==> src/rtl/pong_pkg.sv <==
// Shared types and constants for the pong score keeper and its BCD helper.
package pong_pkg;

    localparam int LCD_HEIGHT_DEF = 320;
    localparam int BALL_SIZE_DEF  = 8;
    localparam int MAX_SCORE_DEF  = 10;
    localparam int HOLD_TICKS_DEF = 60;

    localparam int SCORE_W = 4;
    localparam int HOLD_W  = 8;
    localparam int BALL_W  = 9;

    typedef enum logic [2:0] {
        IDLE  = 3'd0,
        SERVE = 3'd1,
        PLAY  = 3'd2,
        HOLD  = 3'd3,
        OVER  = 3'd4
    } state_t;

    localparam logic [1:0] WIN_NONE = 2'b00;
    localparam logic [1:0] WIN_P1   = 2'b01;
    localparam logic [1:0] WIN_P2   = 2'b10;

    // Match bookkeeping that moves together on a goal or a new game.
    typedef struct packed {
        logic [SCORE_W-1:0] score_1;
        logic [SCORE_W-1:0] score_2;
        logic [1:0]         winner;
        logic               serve_dir;
        logic               goal;
        logic [HOLD_W-1:0]  hold_cnt;
    } match_t;

    function automatic logic [SCORE_W-1:0] sat_inc(input logic [SCORE_W-1:0] s,
                                                   input logic [SCORE_W-1:0] lim);
        return (s >= lim) ? lim : s + 1'b1;
    endfunction

    function automatic logic [7:0] bin_to_bcd(input logic [SCORE_W-1:0] b);
        logic       tens;
        logic [3:0] ones;
        tens = (b >= 4'd10);
        ones = tens ? b - 4'd10 : b;
        return {3'b000, tens, ones};
    endfunction

endpackage

==> src/rtl/score_keeper_if.sv <==
// Bus between the score keeper and the rest of the game; SCORE_BCD_EN adds BCD scores.
interface score_keeper_if;
    import pong_pkg::*;

    logic               game_tick;
    logic [BALL_W-1:0]  ball_y;
    logic               start;
    logic               serve_ack;
    logic               serve_req;
    logic               serve_dir;
    logic               freeze;
    logic               goal_pulse;
    logic [SCORE_W-1:0] score_1;
    logic [SCORE_W-1:0] score_2;
    logic               game_over;
    logic [1:0]         winner;
`ifdef SCORE_BCD_EN
    logic [7:0]         score_1_bcd;
    logic [7:0]         score_2_bcd;
`endif

    modport master (
        output game_tick, ball_y, start, serve_ack,
        input  serve_req, serve_dir, freeze, goal_pulse, score_1, score_2, game_over, winner
`ifdef SCORE_BCD_EN
        , input score_1_bcd, score_2_bcd
`endif
    );

    modport slave (
        input  game_tick, ball_y, start, serve_ack,
        output serve_req, serve_dir, freeze, goal_pulse, score_1, score_2, game_over, winner
`ifdef SCORE_BCD_EN
        , output score_1_bcd, score_2_bcd
`endif
    );

endinterface

==> src/rtl/score_to_bcd.sv <==
// Registered 4-bit binary to two-digit BCD converter.
module score_to_bcd
    import pong_pkg::*;
(
    input  logic               clock,
    input  logic               reset,
    input  logic [SCORE_W-1:0] bin,
    output logic [7:0]         bcd
);

    always_ff @(posedge clock) begin
        if (reset) bcd <= '0;
        else       bcd <= bin_to_bcd(bin);
    end

endmodule

==> src/rtl/score_keeper.sv <==
// Pong score keeper: serve handshake, goal detection, post-goal hold and game-over.
// Optional SCORE_BCD_EN adds registered BCD copies of both scores.
module score_keeper
    import pong_pkg::*;
#(
    parameter int LCD_HEIGHT = LCD_HEIGHT_DEF,
    parameter int BALL_SIZE  = BALL_SIZE_DEF,
    parameter int MAX_SCORE  = MAX_SCORE_DEF,
    parameter int HOLD_TICKS = HOLD_TICKS_DEF
) (
    input  logic clock,
    input  logic reset,
    score_keeper_if.slave bus
);

    localparam logic [BALL_W-1:0]  GOAL2_Y   = BALL_W'(LCD_HEIGHT - BALL_SIZE);
    localparam logic [SCORE_W-1:0] MAX_S     = SCORE_W'(MAX_SCORE);
    localparam logic [HOLD_W-1:0]  HOLD_INIT = HOLD_W'(HOLD_TICKS);

    state_t state_q, state_n;
    match_t m_q, m_n;
    logic   serve_req_q, freeze_q, game_over_q;
    logic   goal_1, goal_2;

    // Player 1 wins the tie if both zones ever overlap.
    assign goal_1 = (bus.ball_y == '0);
    assign goal_2 = (bus.ball_y >= GOAL2_Y);

    always_comb begin
        state_n = state_q;
        m_n     = m_q;
        m_n.goal = 1'b0;
        case (state_q)
            IDLE, OVER: begin
                if (bus.start) begin
                    m_n.score_1   = '0;
                    m_n.score_2   = '0;
                    m_n.winner    = WIN_NONE;
                    m_n.serve_dir = 1'b0;
                    state_n       = SERVE;
                end
            end
            SERVE: begin
                if (bus.serve_ack) state_n = PLAY;
            end
            PLAY: begin
                if (bus.game_tick && (goal_1 || goal_2)) begin
                    m_n.goal = 1'b1;
                    if (goal_1) begin
                        m_n.score_1   = sat_inc(m_q.score_1, MAX_S);
                        m_n.serve_dir = 1'b1;
                    end else begin
                        m_n.score_2   = sat_inc(m_q.score_2, MAX_S);
                        m_n.serve_dir = 1'b0;
                    end
                    if (goal_1 ? (m_n.score_1 == MAX_S) : (m_n.score_2 == MAX_S)) begin
                        m_n.winner = goal_1 ? WIN_P1 : WIN_P2;
                        state_n    = OVER;
                    end else begin
                        m_n.hold_cnt = HOLD_INIT;
                        state_n      = HOLD;
                    end
                end
            end
            HOLD: begin
                if (bus.game_tick) begin
                    if (m_q.hold_cnt <= HOLD_W'(1)) begin
                        m_n.hold_cnt = '0;
                        state_n      = SERVE;
                    end else begin
                        m_n.hold_cnt = m_q.hold_cnt - 1'b1;
                    end
                end
            end
            default: state_n = IDLE;
        endcase
    end

    // Flag outputs are registered from the next state so they line up with it.
    always_ff @(posedge clock) begin
        if (reset) begin
            state_q     <= IDLE;
            m_q         <= '0;
            serve_req_q <= 1'b0;
            freeze_q    <= 1'b1;
            game_over_q <= 1'b0;
        end else begin
            state_q     <= state_n;
            m_q         <= m_n;
            serve_req_q <= (state_n == SERVE);
            freeze_q    <= (state_n != PLAY);
            game_over_q <= (state_n == OVER);
        end
    end

    assign bus.serve_req  = serve_req_q;
    assign bus.serve_dir  = m_q.serve_dir;
    assign bus.freeze     = freeze_q;
    assign bus.goal_pulse = m_q.goal;
    assign bus.score_1    = m_q.score_1;
    assign bus.score_2    = m_q.score_2;
    assign bus.game_over  = game_over_q;
    assign bus.winner     = m_q.winner;

`ifdef SCORE_BCD_EN
    // Fed from next-state scores so the BCD copies change with the binary ones.
    score_to_bcd u_bcd_1 (
        .clock (clock),
        .reset (reset),
        .bin   (m_n.score_1),
        .bcd   (bus.score_1_bcd)
    );
    score_to_bcd u_bcd_2 (
        .clock (clock),
        .reset (reset),
        .bin   (m_n.score_2),
        .bcd   (bus.score_2_bcd)
    );
`endif

endmodule

==> src/flat_wrapper.sv <==
// flat-port wrapper written by rule: the top's interface ports become plain ports
module score_keeper_flat import pong_pkg::*;
#(
    parameter int LCD_HEIGHT = LCD_HEIGHT_DEF,
    parameter int BALL_SIZE  = BALL_SIZE_DEF,
    parameter int MAX_SCORE  = MAX_SCORE_DEF,
    parameter int HOLD_TICKS = HOLD_TICKS_DEF
)
  (clock, reset, bus_game_tick, bus_ball_y, bus_start, bus_serve_ack, bus_serve_req, bus_serve_dir, bus_freeze, bus_goal_pulse, bus_score_1, bus_score_2, bus_game_over, bus_winner);
  score_keeper_if bus_i ();
  input  logic clock;
  input  logic reset;
  input wire logic [$bits(bus_i.game_tick)-1:0] bus_game_tick;
  input wire logic [$bits(bus_i.ball_y)-1:0] bus_ball_y;
  input wire logic [$bits(bus_i.start)-1:0] bus_start;
  input wire logic [$bits(bus_i.serve_ack)-1:0] bus_serve_ack;
  output wire logic [$bits(bus_i.serve_req)-1:0] bus_serve_req;
  output wire logic [$bits(bus_i.serve_dir)-1:0] bus_serve_dir;
  output wire logic [$bits(bus_i.freeze)-1:0] bus_freeze;
  output wire logic [$bits(bus_i.goal_pulse)-1:0] bus_goal_pulse;
  output wire logic [$bits(bus_i.score_1)-1:0] bus_score_1;
  output wire logic [$bits(bus_i.score_2)-1:0] bus_score_2;
  output wire logic [$bits(bus_i.game_over)-1:0] bus_game_over;
  output wire logic [$bits(bus_i.winner)-1:0] bus_winner;
  assign bus_i.game_tick = bus_game_tick;
  assign bus_i.ball_y = bus_ball_y;
  assign bus_i.start = bus_start;
  assign bus_i.serve_ack = bus_serve_ack;
  assign bus_serve_req = bus_i.serve_req;
  assign bus_serve_dir = bus_i.serve_dir;
  assign bus_freeze = bus_i.freeze;
  assign bus_goal_pulse = bus_i.goal_pulse;
  assign bus_score_1 = bus_i.score_1;
  assign bus_score_2 = bus_i.score_2;
  assign bus_game_over = bus_i.game_over;
  assign bus_winner = bus_i.winner;
  score_keeper #(.LCD_HEIGHT(LCD_HEIGHT), .BALL_SIZE(BALL_SIZE), .MAX_SCORE(MAX_SCORE), .HOLD_TICKS(HOLD_TICKS)) u_core (.clock(clock), .reset(reset), .bus(bus_i));
endmodule
==> config.mk <==
export PLATFORM = asap7
export DESIGN_NAME = score_keeper_flat
export DESIGN_NICKNAME = d
export VERILOG_FILES = /design/src/rtl/pong_pkg.sv /design/src/rtl/score_keeper_if.sv /design/src/rtl/score_to_bcd.sv /design/src/rtl/score_keeper.sv /design/src/flat_wrapper.sv
export SDC_FILE = /design/constraint.sdc
export NUM_CORES = 1
export LEC_CHECK = 0
export BUFFER_PORTS_ARGS = -buffer_cell BUFx2_ASAP7_75t_R
export CAP_MARGIN = 20
export CORE_AREA = 1 1 7.5 7.7
export CORNER = TC
export DETAILED_ROUTE_END_ITERATION = 8
export DIE_AREA = 0 0 8.5 8.7
export GPL_ROUTABILITY_DRIVEN = 0
export PLACE_DENSITY = 0.78
export RECOVER_POWER = 100
export SLEW_MARGIN = 10
export SYNTH_ARGS = -nofsm -noshare
export SYNTH_HDL_FRONTEND = slang
export SYNTH_SLANG_ARGS = --single-unit
==> constraint.sdc <==
# times in ps, capacitances in fF
create_clock -name clock -period 385 [get_ports clock]
set_input_delay 57.75 -clock clock [delete_from_list [all_inputs] [get_ports clock]]
set_output_delay 57.75 -clock clock [all_outputs]
set_load 1 [all_outputs]
* Word-level counts from Yosys, hierarchy flattened
Cells that the tools add are included.
** Storage, ports and cells
- Input port bits :: 14
- Output and inout port bits :: 15
- Word-level logic and storage cells :: 69
- Flip-flop bits (word level) :: 26
- Memories :: 0
- Latch bits :: 0
- Memory bits (writable) :: 0
- Bits in read-only memories :: 0
** Cells by class
- Order comparisons :: 4
- Reduce and logical (&&, ||, !) cells :: 11
- Multipliers :: 0
- Equality and inequality tests :: 14
- Shifts and indexed selects :: 0
- Mux-type cells :: 26
- Divide/modulo/power cells :: 0
- Bitwise logic cells :: 1
- Add/sub/neg operators :: 3
** Operator list (number)
- 4-bit 2-to-1 mux :: 8
- 8-bit 2-to-1 mux :: 3
- 11-bit one-hot mux with 2 select lines :: 1
- 20-bit 2-to-1 mux :: 1
- 3-bit 2-to-1 mux :: 6
- 8-bit one-hot mux with 2 select lines :: 1
- 3-bit one-hot mux with 4 select lines :: 1
- 11-bit 2-to-1 mux :: 1
- 9-bit >= comparator, second input constant :: 1
- 9-bit logical NOT :: 1
- 4-bit by 1-bit adder with 4-bit output, second input constant :: 2
- 4-bit == test, second input constant :: 2
- 4-bit >= comparator, second input constant :: 2
- 8-bit by 1-bit <= comparator with 1-bit output, second input constant :: 1
- 4-bit AND reduction :: 2
- 8-bit by 1-bit subtractor with 8-bit output, second input constant :: 1
- 3-bit by 1-bit == test with 1-bit output, second input constant :: 2
- 3-bit by 2-bit == test with 1-bit output, second input constant :: 2
- 3-bit == test, second input constant :: 2
- 2-bit != test, second input constant :: 3
- 2-bit 2-to-1 mux :: 2
- 2-bit by 1-bit != test with 1-bit output, second input constant :: 2
- 2-bit nonzero test :: 2
- 2-bit OR reduction :: 2
- 7 further kinds :: 8

* Longest topological paths before layout
Gate-level depths: netlist of the first run.
- Word-level depth :: 11
- Gate-level depth with buffers :: 9
- Depth with buffers taken out :: 6

* Worst setup path after synthesis of the first run
No wires, ideal clock.
- Path type :: input -> register
- Start point :: input port bus_ball_y[5]
- End point :: register u_core.m_q[5] (netlist bit)
- Slack :: 82.5 ps
- Required time :: 363.4 ps
- Cell stages on the path :: 8
- Arrival time :: 280.9 ps
- Library setup time :: 21.6 ps
- Path buffers :: 2
- Cells stage by stage :: OR4x2 OR3x1 OR3x1 OA211x2 BUFx6f BUFx12f AO21x1 AOI21x1
** Between the ends
- Word-level cells in the longest chain between the ends :: 8
- Elaborated cells between the ends (all ways) :: 16
- Classes of those cells :: order compare (1); eq/ne (4); mux (7); reduce/logical (4)
** Ends and longest elaborated chain
- start: declaration :: RTL line flat_wrapper.sv:14 : input wire logic [$bits(bus_i.ball_y)-1:0] bus_ball_y;
- 9-bit logical NOT :: RTL line score_keeper.sv:26 : assign goal_1 = (bus.ball_y == '0);
- 4-bit 2-to-1 mux :: RTL line score_keeper.sv:49 : if (goal_1) begin
- 4-bit 2-to-1 mux :: RTL line score_keeper.sv:47 : if (bus.game_tick && (goal_1 || goal_2)) begin
- 4-bit 2-to-1 mux :: RTL line score_keeper.sv:33 : case (state_q)
- 4-bit == test :: RTL line score_keeper.sv:56 : if (goal_1 ? (m_n.score_1 == MAX_S) : (m_n.score_2 == MAX_S)) begin
- 1-bit 2-to-1 mux :: RTL line score_keeper.sv:56
- 2-bit != test (no line)
- 4-bit AND reduction (no line) (*)
- end signal: assignment :: RTL line score_keeper.sv:89 : m_q <= m_n;
- end: declaration :: RTL line score_keeper.sv:21 : match_t m_q, m_n;
Mark *: on every way between the ends. The rest lies on a longest branch, timed or not. The select of a mux whose other input is x is not followed.
A chain may end at the register's enable or synchronous reset.

* Worst setup path in the final report of the first run
- Start point :: register u_core.state_q[1]
- End point :: register u_core.m_q[6] (netlist bit)
** Between the ends
- Word-level cells in the longest chain between the ends :: 3
- Elaborated cells between the ends (all ways) :: 8
- Classes of those cells :: eq/ne (5); mux (1); reduce/logical (2)
** Ends and longest elaborated chain
- start: declaration :: RTL line score_keeper.sv:20 : state_t state_q, state_n;
- start signal: assignment :: RTL line score_keeper.sv:88 : state_q <= state_n;
- 3-bit by 2-bit == test with 1-bit output :: RTL line score_keeper.sv:33
- 2-bit by 1-bit != test with 1-bit output (no line), or another cell as far along
- 4-bit AND reduction (no line)
Parallel ways exist; a longest one is shown, timed or not.

==> impl_metrics.ini, run 1 <==
[setup_path]
arrival_ps = 374
cp-endpoint = u_core.m_q[6]
crit_type = flop to flop
crit_path_end_kind = flop
worstReg2RegStart = u_core.state_q[1]
r2r-end = u_core.m_q[6]
rrSetupSlack_ps = 54
required_ps = 429
reg2regPathDepth = 6
startpoint = u_core.state_q[1]
cp-start-kind = flop
path_max_fanout = 15

[route]
drtAntennaViolNets = 0
vias_per_cell = 6.51
vias = 1614
wl_per_cell_um = 1.63
routed_wl_um = 403
dr.pass1.iters = 4
drc = 0
drtIter0Drc = 43

[synth]
synth_area_um2 = 22.5
synth_common_cells = DFFHQNx1, INVx1, BUFx2
yosysWarnings = 1
async_reset_ff_share_pct = 0
synth.net_count = 201
synth_most_common_cell = DFFHQNx1
synthCells = 187
synthTopCellsByArea = DFFHQNx1, OA21x2, AND3x1
synth_cell_types = 28
yosysTopAreaCell = DFFHQNx1
synth_area_per_cell_um2 = 0.121
synthFlopType = DFFHQNx1
yosys.area.top_type_share_pct = 32.3
synth-seq-area-share_pct = 32.3
synth.ff_latch_count = 25

[sta]
final_hold_viol_count = 0
period_share_pct = 85.9
slew_headroom_pct = 64.7
holdWs_ps = 30.0
drv_slew = 0
finClkSkew_ps = 5.06
worstMarginPinSlew_ps = 113
rsz0062_at_grt = false
min_period_ps = 331
timing.fmax_ghz = 3.02
finalSetupTns_ps = 0
finalSetupViolCount = 0

[clock_tree]
clkTransAtPathRegs_ps = 45
cts.sinks = 25
cts-buffers-inserted = 3
cts_max_level = 1
postCtsSetupRepairBufs = 0
cts_tree = done
cts_resized = 0
clockBufferDepth = 2
cts_hold_buf = 0
clkLatencyLatePin_ps = 51
root_buffer = BUFx2

[die]
num_rows = 24
dieArea_um2 = 74.0
start_util_pct = 54.1
die_h_um = 8.70
core_um2 = 41.6
num_io_pins = 29
die_w_um = 8.50

[place]
place_inst = 244
dp_hpwl_um = 319
portBuffers = 28

[job]
drv_cap = 0

[power]
power_uw = 140
p_per_area_nw_per_um2 = 5670
leakage_uw = 0.0231
vdd_drop_max_mv = 1.20

[grt]
grt_pass1_wl_um = 681
grt_usage_pct = 7.11
grt_max_degree = 17
grt_overflow = 0
grt_pass1_vias = 1608

[layout]
antennaDiodeCount = 0
area.growth.synth_to_final_pct = 9.51
final_nets = 215
drive_above_1_share_pct = 36.0
fin_cells = 248

[hold_path]
hp-class = input pin to flop

[run_status]
outcome = completed
[cell type report]
cell class / instances / area [um^2]
clock buffers: 4 / 0.423
inverters: 20 / 0.875
fillers: 251 / 17.0
repair buffers: 28 / 2.04
flip-flops and latches: 25 / 7.29
well taps: 48 / 1.40
multi-input cells: 123 / 12.7
[power by group]
part | switching [uW] | total (uW) | internal, uW
Combinational | 10.4 | 18.1 | 7.62
Sequential | 1.17 | 79.0 | 77.8
Clock | 23.9 | 42.9 | 19.0
Total | 35.5 | 140 | 104
[cells in the final DEF, fill, tap and decap left out, drive strengths merged]
| cell type | count |
|---|---|
| NOR2 | 9 |
| OR2 | 6 |
| XNOR2 | 2 |
| OR3 | 12 |
| OR5 | 1 |
| OA211 | 4 |
| AOI211 | 2 |
| AO32 | 2 |
| AO21 | 14 |
| AOI21 | 8 |
| AND4 | 5 |
| DFFHQN | 25 |
| NAND2 | 4 |
| NOR3 | 1 |
| AND3 | 14 |
| AO31 | 1 |
| OAI22 | 3 |
| OAI21 | 6 |
| OA22 | 1 |
| BUF | 32 |
| OR4 | 3 |
| AND2 | 9 |
| OA21 | 15 |
| INV | 20 |
| AND5 | 1 |
[flip-flops by register name (all words and copies together), names as in the netlist]
| signal | cells |
|---|---|
| u_core.m_q | 8 |
| u_core.bus.score_1 | 4 |
| u_core.bus.score_2 | 4 |
| u_core.state_q | 3 |
| u_core.bus.winner | 2 |
| u_core.bus.freeze | 1 |
| u_core.bus.goal_pulse | 1 |
| u_core.bus.serve_dir | 1 |
| u_core.bus.serve_req | 1 |
[routing by layer]
layer	up-vias	GRT usage [%]	wire [um]
M7	-	0	0
M6	0	0	0
M5	0	1.97	13
M4	17	2.74	36
M3	90	15.4	215
M2	841	14.2	138
M1	666	-	-
[cells by family after synthesis]
group	after synthesis	share of synthesized area, %
AND/OR/NAND/NOR	65	27.0
AO/OA/AOI/OAI	56	27.7
buffers and inverters	39	11.5
flip-flops	25	32.3
XOR/XNOR	2	1.42
[how the worst min path moves through the flow]
stage | startpoint | end | slack (ps) | cells after the start
6_report | bus_start | u_core.state_q[2] | 30 | 3
3_3_place_gp | u_core.m_q[7] | u_core.m_q[7] | 53 | 1
2_1_floorplan | u_core.m_q[7] | u_core.m_q[7] | 52 | 1
5_1_grt | bus_start | u_core.state_q[2] | 27 | 3
3_5_place_dp | u_core.m_q[7] | u_core.m_q[7] | 55 | 1
4_1_cts | bus_start | u_core.state_q[2] | 29 | 3
[critical path, cell delays in order (launching register included)]
cell,delay [ps]
DFFHQNx1,79
INVx1,28
AND4x1,52
OA21x2,40
OA211x2,61
AND4x1,37
OA21x2,21
[per-stage QoR]
step	utilization [%]	instance area [um^2]	worst slack, ps
floorplan	-	22.5	82.5
global placement	58.3	24.3	49.4
detailed placement	58.3	24.3	45.1
CTS	59.3	24.7	56.9
global route	59.3	24.7	44.9
finish	59.3	24.7	54.3
Power figures use the tool's default switching activity.
==> run 2: changes to the inputs <==
--- a/config.mk
+++ b/config.mk
@@ -7,14 +7,16 @@
 export LEC_CHECK = 0
 export BUFFER_PORTS_ARGS = -buffer_cell BUFx2_ASAP7_75t_R
 export CAP_MARGIN = 20
-export CORE_AREA = 1 1 7.5 7.7
+export CORE_AREA = 1 1 7.4 7.6
 export CORNER = TC
 export DETAILED_ROUTE_END_ITERATION = 8
-export DIE_AREA = 0 0 8.5 8.7
+export DIE_AREA = 0 0 8.4 8.6
 export GPL_ROUTABILITY_DRIVEN = 0
-export PLACE_DENSITY = 0.78
+export PLACE_DENSITY = 0.79
 export RECOVER_POWER = 100
 export SLEW_MARGIN = 10
 export SYNTH_ARGS = -nofsm -noshare
 export SYNTH_HDL_FRONTEND = slang
+export SYNTH_HIERARCHICAL = 1
+export SYNTH_MINIMUM_KEEP_SIZE = 0
 export SYNTH_SLANG_ARGS = --single-unit
==> run 2 against run 1 <==
  * Hold slack improved by 0.75 ps
  * Total power rose by 2.9%
  * Sequential cell count did not move
  * Clock power barely moved
  * Register-to-register slack improved by 23 ps
  * Sequential share of layout area barely moved
  * Die area fell by 2.3%
  * Clock skew rose by 0.85 ps
  * Core utilization rose by 0.43 points
==> impl_metrics.ini, run 2 <==
[clock_tree]
root_buffer = BUFx2
cts_max_level = 1
clockBufferDepth = 2
cts_tree = done
cts_resized = 0
cts-buffers-inserted = 3
clkLatencyLatePin_ps = 51
cts_hold_buf = 0
cts.sinks = 25
postCtsSetupRepairBufs = 0
clkTransAtPathRegs_ps = 46

[job]
drv_cap = 0

[sta]
drv_slew = 0
setup_slack_ps = 77.4
holdWs_ps = 30.7
period_share_pct = 79.9
rsz0062_at_grt = false
worstMarginPinSlew_ps = 94.7
finClkSkew_ps = 5.91
finalSetupTns_ps = 0
final_hold_viol_count = 0
finalSetupViolCount = 0
slew_headroom_pct = 70.4
timing.fmax_ghz = 3.25
min_period_ps = 308

[synth]
synthTopCellsByArea = DFFHQNx1, OA21x2, AO21x1
synthAdderAreaFrac_pct = 0
synth_compound_area_share_pct = 28.1
synth_comb_area_leader = compound AO/OA/AOI/OAI gates
yosysWarnings = 33
synth-xor-area-share_pct = 2.18
synth.ff_latch_count = 25
yosys.area.top_type_share_pct = 33.1
synth_cell_types = 31
async_reset_ff_share_pct = 0
synth_common_cells = INVx1, DFFHQNx1, AO21x1, OA21x2, BUFx2
synth_area_um2 = 22.0
synth-simple-area-share_pct = 25.2
synth_area_per_cell_um2 = 0.119
synthFlopType = DFFHQNx1
synth_most_common_cell = INVx1
synth.net_count = 199
synthCells = 185
synth-seq-area-share_pct = 33.1
yosysTopAreaCell = DFFHQNx1

[grt]
grt_overflow = 0
grt_max_degree = 19
grt_usage_pct = 6.97
grt_pass1_wl_um = 662
gr-usage-m2_pct = 16.2
grt_pass1_vias = 1553
grt.busiest_layer = M2
m3_usage_pct = 12.9
m4_usage_pct = 1.95

[route]
drc = 0
drtIter0Drc = 39
routed_wl_um = 389
drtAntennaViolNets = 0
vias_per_cell = 6.43
dr.pass1.iters = 3
vias = 1601
wl_per_cell_um = 1.56

[die]
core_um2 = 41.3
start_util_pct = 53.4
num_io_pins = 29
die_w_um = 8.40
die_h_um = 8.60
dieArea_um2 = 72.2
num_rows = 24

[setup_path]
arrival_ps = 345
cp-start-kind = flop
crit_path_end_kind = flop
rrSetupSlack_ps = 77
path_max_fanout = 10
r2r-end = u_core/m_q[6]
crit_type = flop to flop
reg2regPathDepth = 6
required_ps = 423
worstReg2RegStart = u_core/bus.score_1[0]

[power]
switchingPower_uw = 37.6
internal_power_uw = 106
vdd_drop_max_mv = 1.52
p_clk_share_pct = 30.0
p_comb_share_pct = 14.6
switching_share_pct = 26.1
seq_power_share_pct = 55.4
leakage_uw = 0.0226
p_per_area_nw_per_um2 = 5840

[hold_path]
hold_depth = 3
holdPathEnd = u_core/state_q[2]
hp-class = input pin to flop
min-delay-start = bus_start

[layout]
final_core_util_pct = 59.7
drive_above_1_share_pct = 33.3
n_fill_cell = 235
largest-register = u_core/m_q
area.growth.synth_to_final_pct = 11.9
antennaDiodeCount = 0
final_nets = 216
seqCellArea_um2 = 7.29
multi_input_comb_area_um2 = 12.2
final_cell_mix = BUFx2, INVx1, DFFHQNx1
layout_commonest_cell = BUFx2
largest_register_ffs = 8

[run_status]
outcome = completed

[place]
place_ws_ps = 57.4
dp_hpwl_um = 304
portBuffers = 28
==> run 2: cell count changes in the layout (fill, tap and decap cells not counted), moves of 2 or more <==
| cell | before | now |
|---|---|---|
| NOR2x1 | 9 | 11 |
| INVx1 | 20 | 29 |
| OA211x2 | 4 | 1 |
| AND3x1 | 14 | 8 |
| AO21x1 | 14 | 16 |
| AOI21x1 | 8 | 6 |
| AND2x2 | 9 | 5 |
| NAND2x1 | 4 | 7 |
| OR4x2 | 1 | 3 |
| OR3x1 | 12 | 9 |
| AO32x1 | 2 | 0 |
| OR2x2 | 6 | 2 |
| AO221x1 | 0 | 3 |
==> run 2: cells by family (layout without fill, tap and decap cells) <==
group                  after synthesis  count (layout)
AND/OR/NAND/NOR                     57              57
AO/OA/AOI/OAI                       55              55
buffers and inverters               45              61
flip-flops                          25              25
XOR/XNOR                             3               3
==> run 2: worst max-delay path by stage <==
stage / slack, ps / depth (start not counted) / endpoint / startpoint
floorplan: 96 / 7 / u_core/m_q[6] / bus_ball_y[8]
global placement: 61 / 7 / u_core/m_q[6] / bus_ball_y[8]
detailed placement: 57 / 7 / u_core/m_q[6] / bus_ball_y[8]
CTS: 80 / 6 / u_core/m_q[6] / u_core/bus.score_1[0]
global route: 69 / 6 / u_core/m_q[6] / u_core/bus.score_1[0]
finish: 77 / 6 / u_core/m_q[6] / u_core/bus.score_1[0]
==> run 2: routing by layer <==
metal | share of wire [%] | wire length (um) | up-vias
M1 | - | - | 653
M2 | 38 | 147 | 840
M3 | 48 | 185 | 91
M4 | 8.7 | 34 | 17
M5 | 5.4 | 21 | 0
M6 | 0 | 0 | 0
M7 | 0 | 0 | -
==> run 2: critical path: stages, from the launching register on <==
cell,delay (ps)
DFFHQNx1,88
AO31x2,33
OR4x1,20
OAI21x1,20
AO221x1,60
OR4x2,58
NAND2x2,12
==> run 2: through the flow <==
stage / area, um^2 / instances / total power, uW
after global placement: 24.2 / 245 / 104
after global routing: 24.7 / 249 / 147
after CTS: 24.7 / 249 / 144
final: 24.7 / 249 / 144
after floorplan: 22.0 / 185 / 99.8
after detailed placement: 24.2 / 245 / 105
==> run 2: cell type report <==
type | instances | share of cell area, %
clock buffer | 4 | 1.71
inverter | 29 | 5.14
multi-input combinational | 115 | 49.6
sequential | 25 | 29.6
tap | 48 | 5.68
timing repair buffer | 28 | 8.28
==> run 2: power by group through the flow <==
| stage | clock network, uW | registers [uW] | logic (uW) |
|---|---|---|---|
| final | 43.2 | 79.8 | 21.1 |
| after global routing | 45.0 | 79.9 | 22.2 |
| after CTS | 43.0 | 79.8 | 21.1 |
| after detailed placement | 0 | 83.4 | 21.1 |
| after global placement | 0 | 83.3 | 20.8 |
| after floorplan | 0 | 83.2 | 16.7 |
==> run 3: changes to the inputs <==
--- a/config.mk
+++ b/config.mk
@@ -7,12 +7,12 @@
 export LEC_CHECK = 0
 export BUFFER_PORTS_ARGS = -buffer_cell BUFx2_ASAP7_75t_R
 export CAP_MARGIN = 20
-export CORE_AREA = 1 1 7.4 7.6
+export CORE_AREA = 1 1 7.7 7.9
 export CORNER = TC
 export DETAILED_ROUTE_END_ITERATION = 8
-export DIE_AREA = 0 0 8.4 8.6
+export DIE_AREA = 0 0 8.7 8.9
 export GPL_ROUTABILITY_DRIVEN = 0
-export PLACE_DENSITY = 0.79
+export PLACE_DENSITY = 0.76
 export RECOVER_POWER = 100
 export SLEW_MARGIN = 10
 export SYNTH_ARGS = -nofsm -noshare
==> constraint.sdc (replaced) <==
# times in ps, capacitances in fF
create_clock -name clock -period 250 [get_ports clock]
set_input_delay 37.5 -clock clock [delete_from_list [all_inputs] [get_ports clock]]
set_output_delay 37.5 -clock clock [all_outputs]
set_load 1 [all_outputs]
==> run 3 against run 2 <==
  * The flow now finishes with violations (negative setup slack)
  * Sequential cell count unchanged
  * Clock power increased by 53%
  * Non-clock buffer count rose by 37
  * Via count is 7.1% higher
  * Design area up 14%
  * Global-route usage grew 0.25 points
  * Critical path depth stayed put
==> impl_metrics.ini, run 3 (synthesis gave the netlist of run 2 again) <==
[run_status]
outcome = finished, violations left
failed_checks = negative setup slack

[die]
num_io_pins = 29
die_h_um = 8.90
die_w_um = 8.70
core_um2 = 44.8
num_rows = 25
dieArea_um2 = 77.4
start_util_pct = 49.1

[setup_path]
arrival_ps = 293
cpPeakStageDelay_ps = 74
crit_type = flop to flop
path_max_fanout = 5
cp_cell_sequence = INVx1 -> OR3x1 -> OR4x2 -> OA21x2 -> OA21x2 -> NOR2x1
cp-start-kind = flop
crit_path_end_kind = flop
crit_top_cell = OA21x2
crit_slowest_cell = DFFHQNx1
required_ps = 289

[sta]
holdWs_ps = 6.51
rsz0062_at_grt = true
finClkSkew_ps = 4.49
final_hold_viol_count = 0
worstMarginPinSlew_ps = 61.8
period_share_pct = 101
finalSetupTns_ps = -11.5
timing.fmax_ghz = 3.94
min_period_ps = 254
setup_slack_ps = -3.63
slew_headroom_pct = 80.7
drv_slew = 0
finalSetupViolCount = 7

[clock_tree]
clkLatencyLatePin_ps = 51
cts.sinks = 25
cts_max_level = 1
cts_hold_buf = 0
clockBufferDepth = 2
root_buffer = BUFx2
cts_tree = done
clkTransAtPathRegs_ps = 44
cts-buffers-inserted = 3

[place]
portBuffers = 28
dp_hpwl_um = 333
place_ws_ps = -30.6
place_inst = 281

[layout]
largest_register_ffs = 8
n_fill_cell = 260
area.growth.synth_to_final_pct = 27.7
final_cell_mix = BUFx2, INVx1, DFFHQNx1
antennaDiodeCount = 0
largest-register = u_core/m_q
layout_commonest_cell = BUFx2
fin_cells = 288
final_core_util_pct = 62.8
final_nets = 253
drive_above_1_share_pct = 46.2

[route]
dr_wl_m4_um = 32
vias_per_cell = 5.95
routed_wl_um = 426
drtIter0Drc = 4
dr.pass1.iters = 2
drc = 0
drtAntennaViolNets = 0
vias = 1715
wl_per_cell_um = 1.48
m2_length_um = 168
m3_length_um = 205

[grt]
grt_pass1_wl_um = 721
grt_max_degree = 15
grt_pass1_vias = 1703
grt_overflow = 0
grt_usage_pct = 7.22

[job]
drv_cap = 0

[power]
switching_share_pct = 25.8
vdd_drop_max_mv = 2.15
leakage_uw = 0.0297
switchingPower_uw = 59.0
seq_power_share_pct = 53.5
p_clk_share_pct = 28.9
p_comb_share_pct = 17.6
internal_power_uw = 169
p_per_area_nw_per_um2 = 8120

[hold_path]
hp-class = input pin to flop
run 3: cell types whose count changed in the layout (fill, tap and decap cells not counted), sizes merged:
cell	delta
BUF	+37
run 3: layout make-up:
cell class / instances / area (um^2) / share of cell area (%)
flip-flops and latches: 25 / 7.29 / 25.9
multi-input cells: 115 / 12.4 / 44.2
clock buffers: 4 / 0.423 / 1.50
inverters: 29 / 1.30 / 4.61
repair buffers: 65 / 5.23 / 18.6
well taps: 50 / 1.46 / 5.18
run 3: worst paths after layout:
check / slack [ps] / end / from / cells past startpoint
max: -4 / u_core/bus.score_2[1] / u_core/state_q[0] / 6
max reg2reg: -4 / u_core/bus.score_2[1] / u_core/state_q[0] / 6
min: 7 / u_core/state_q[2] / bus_start / 3
min reg2reg: 65 / u_core/bus.serve_dir / u_core/bus.serve_dir / 2
run 3: through the flow:
stage	power [uW]	instance area, um^2
2_1_floorplan	154	22.1
3_3_place_gp	167	27.4
3_5_place_dp	167	27.4
4_1_cts	230	28.1
5_1_grt	234	28.1
6_report	229	28.1
run 3: worst max-delay path, delay by kind of cell, from the launching register on:
family                 cells  cell delay (ps)
AO/OA/AOI/OAI              2               51
buffers and inverters      1               17
flip-flops                 1               74
AND/OR/NAND/NOR            3               99
run 3: power groups by stage:
stage | logic, uW | clock network [uW] | registers, uW
floorplan | 25.8 | 0 | 128
global placement | 39.2 | 0 | 128
CTS | 40.2 | 67.3 | 122
finish | 40.2 | 66.1 | 122
detailed placement | 39.3 | 0 | 128
global route | 42.0 | 70.1 | 122
run 3: metal layers:
layer,up-vias,global-route usage (%),share of wire [%]
M7,-,0,0
M6,0,0,0
M5,0,3.17,4.7
M4,19,1.80,7.5
M3,81,14.8,48
M2,888,15.2,39
M1,727,-,-
run 3: repair_timing:
action                                  4_1_cts  5_1_grt
gates resized for setup                       5        0
endpoints found under the setup margin        6       13
setup buffers                                 1        2
pin swaps                                     5       11
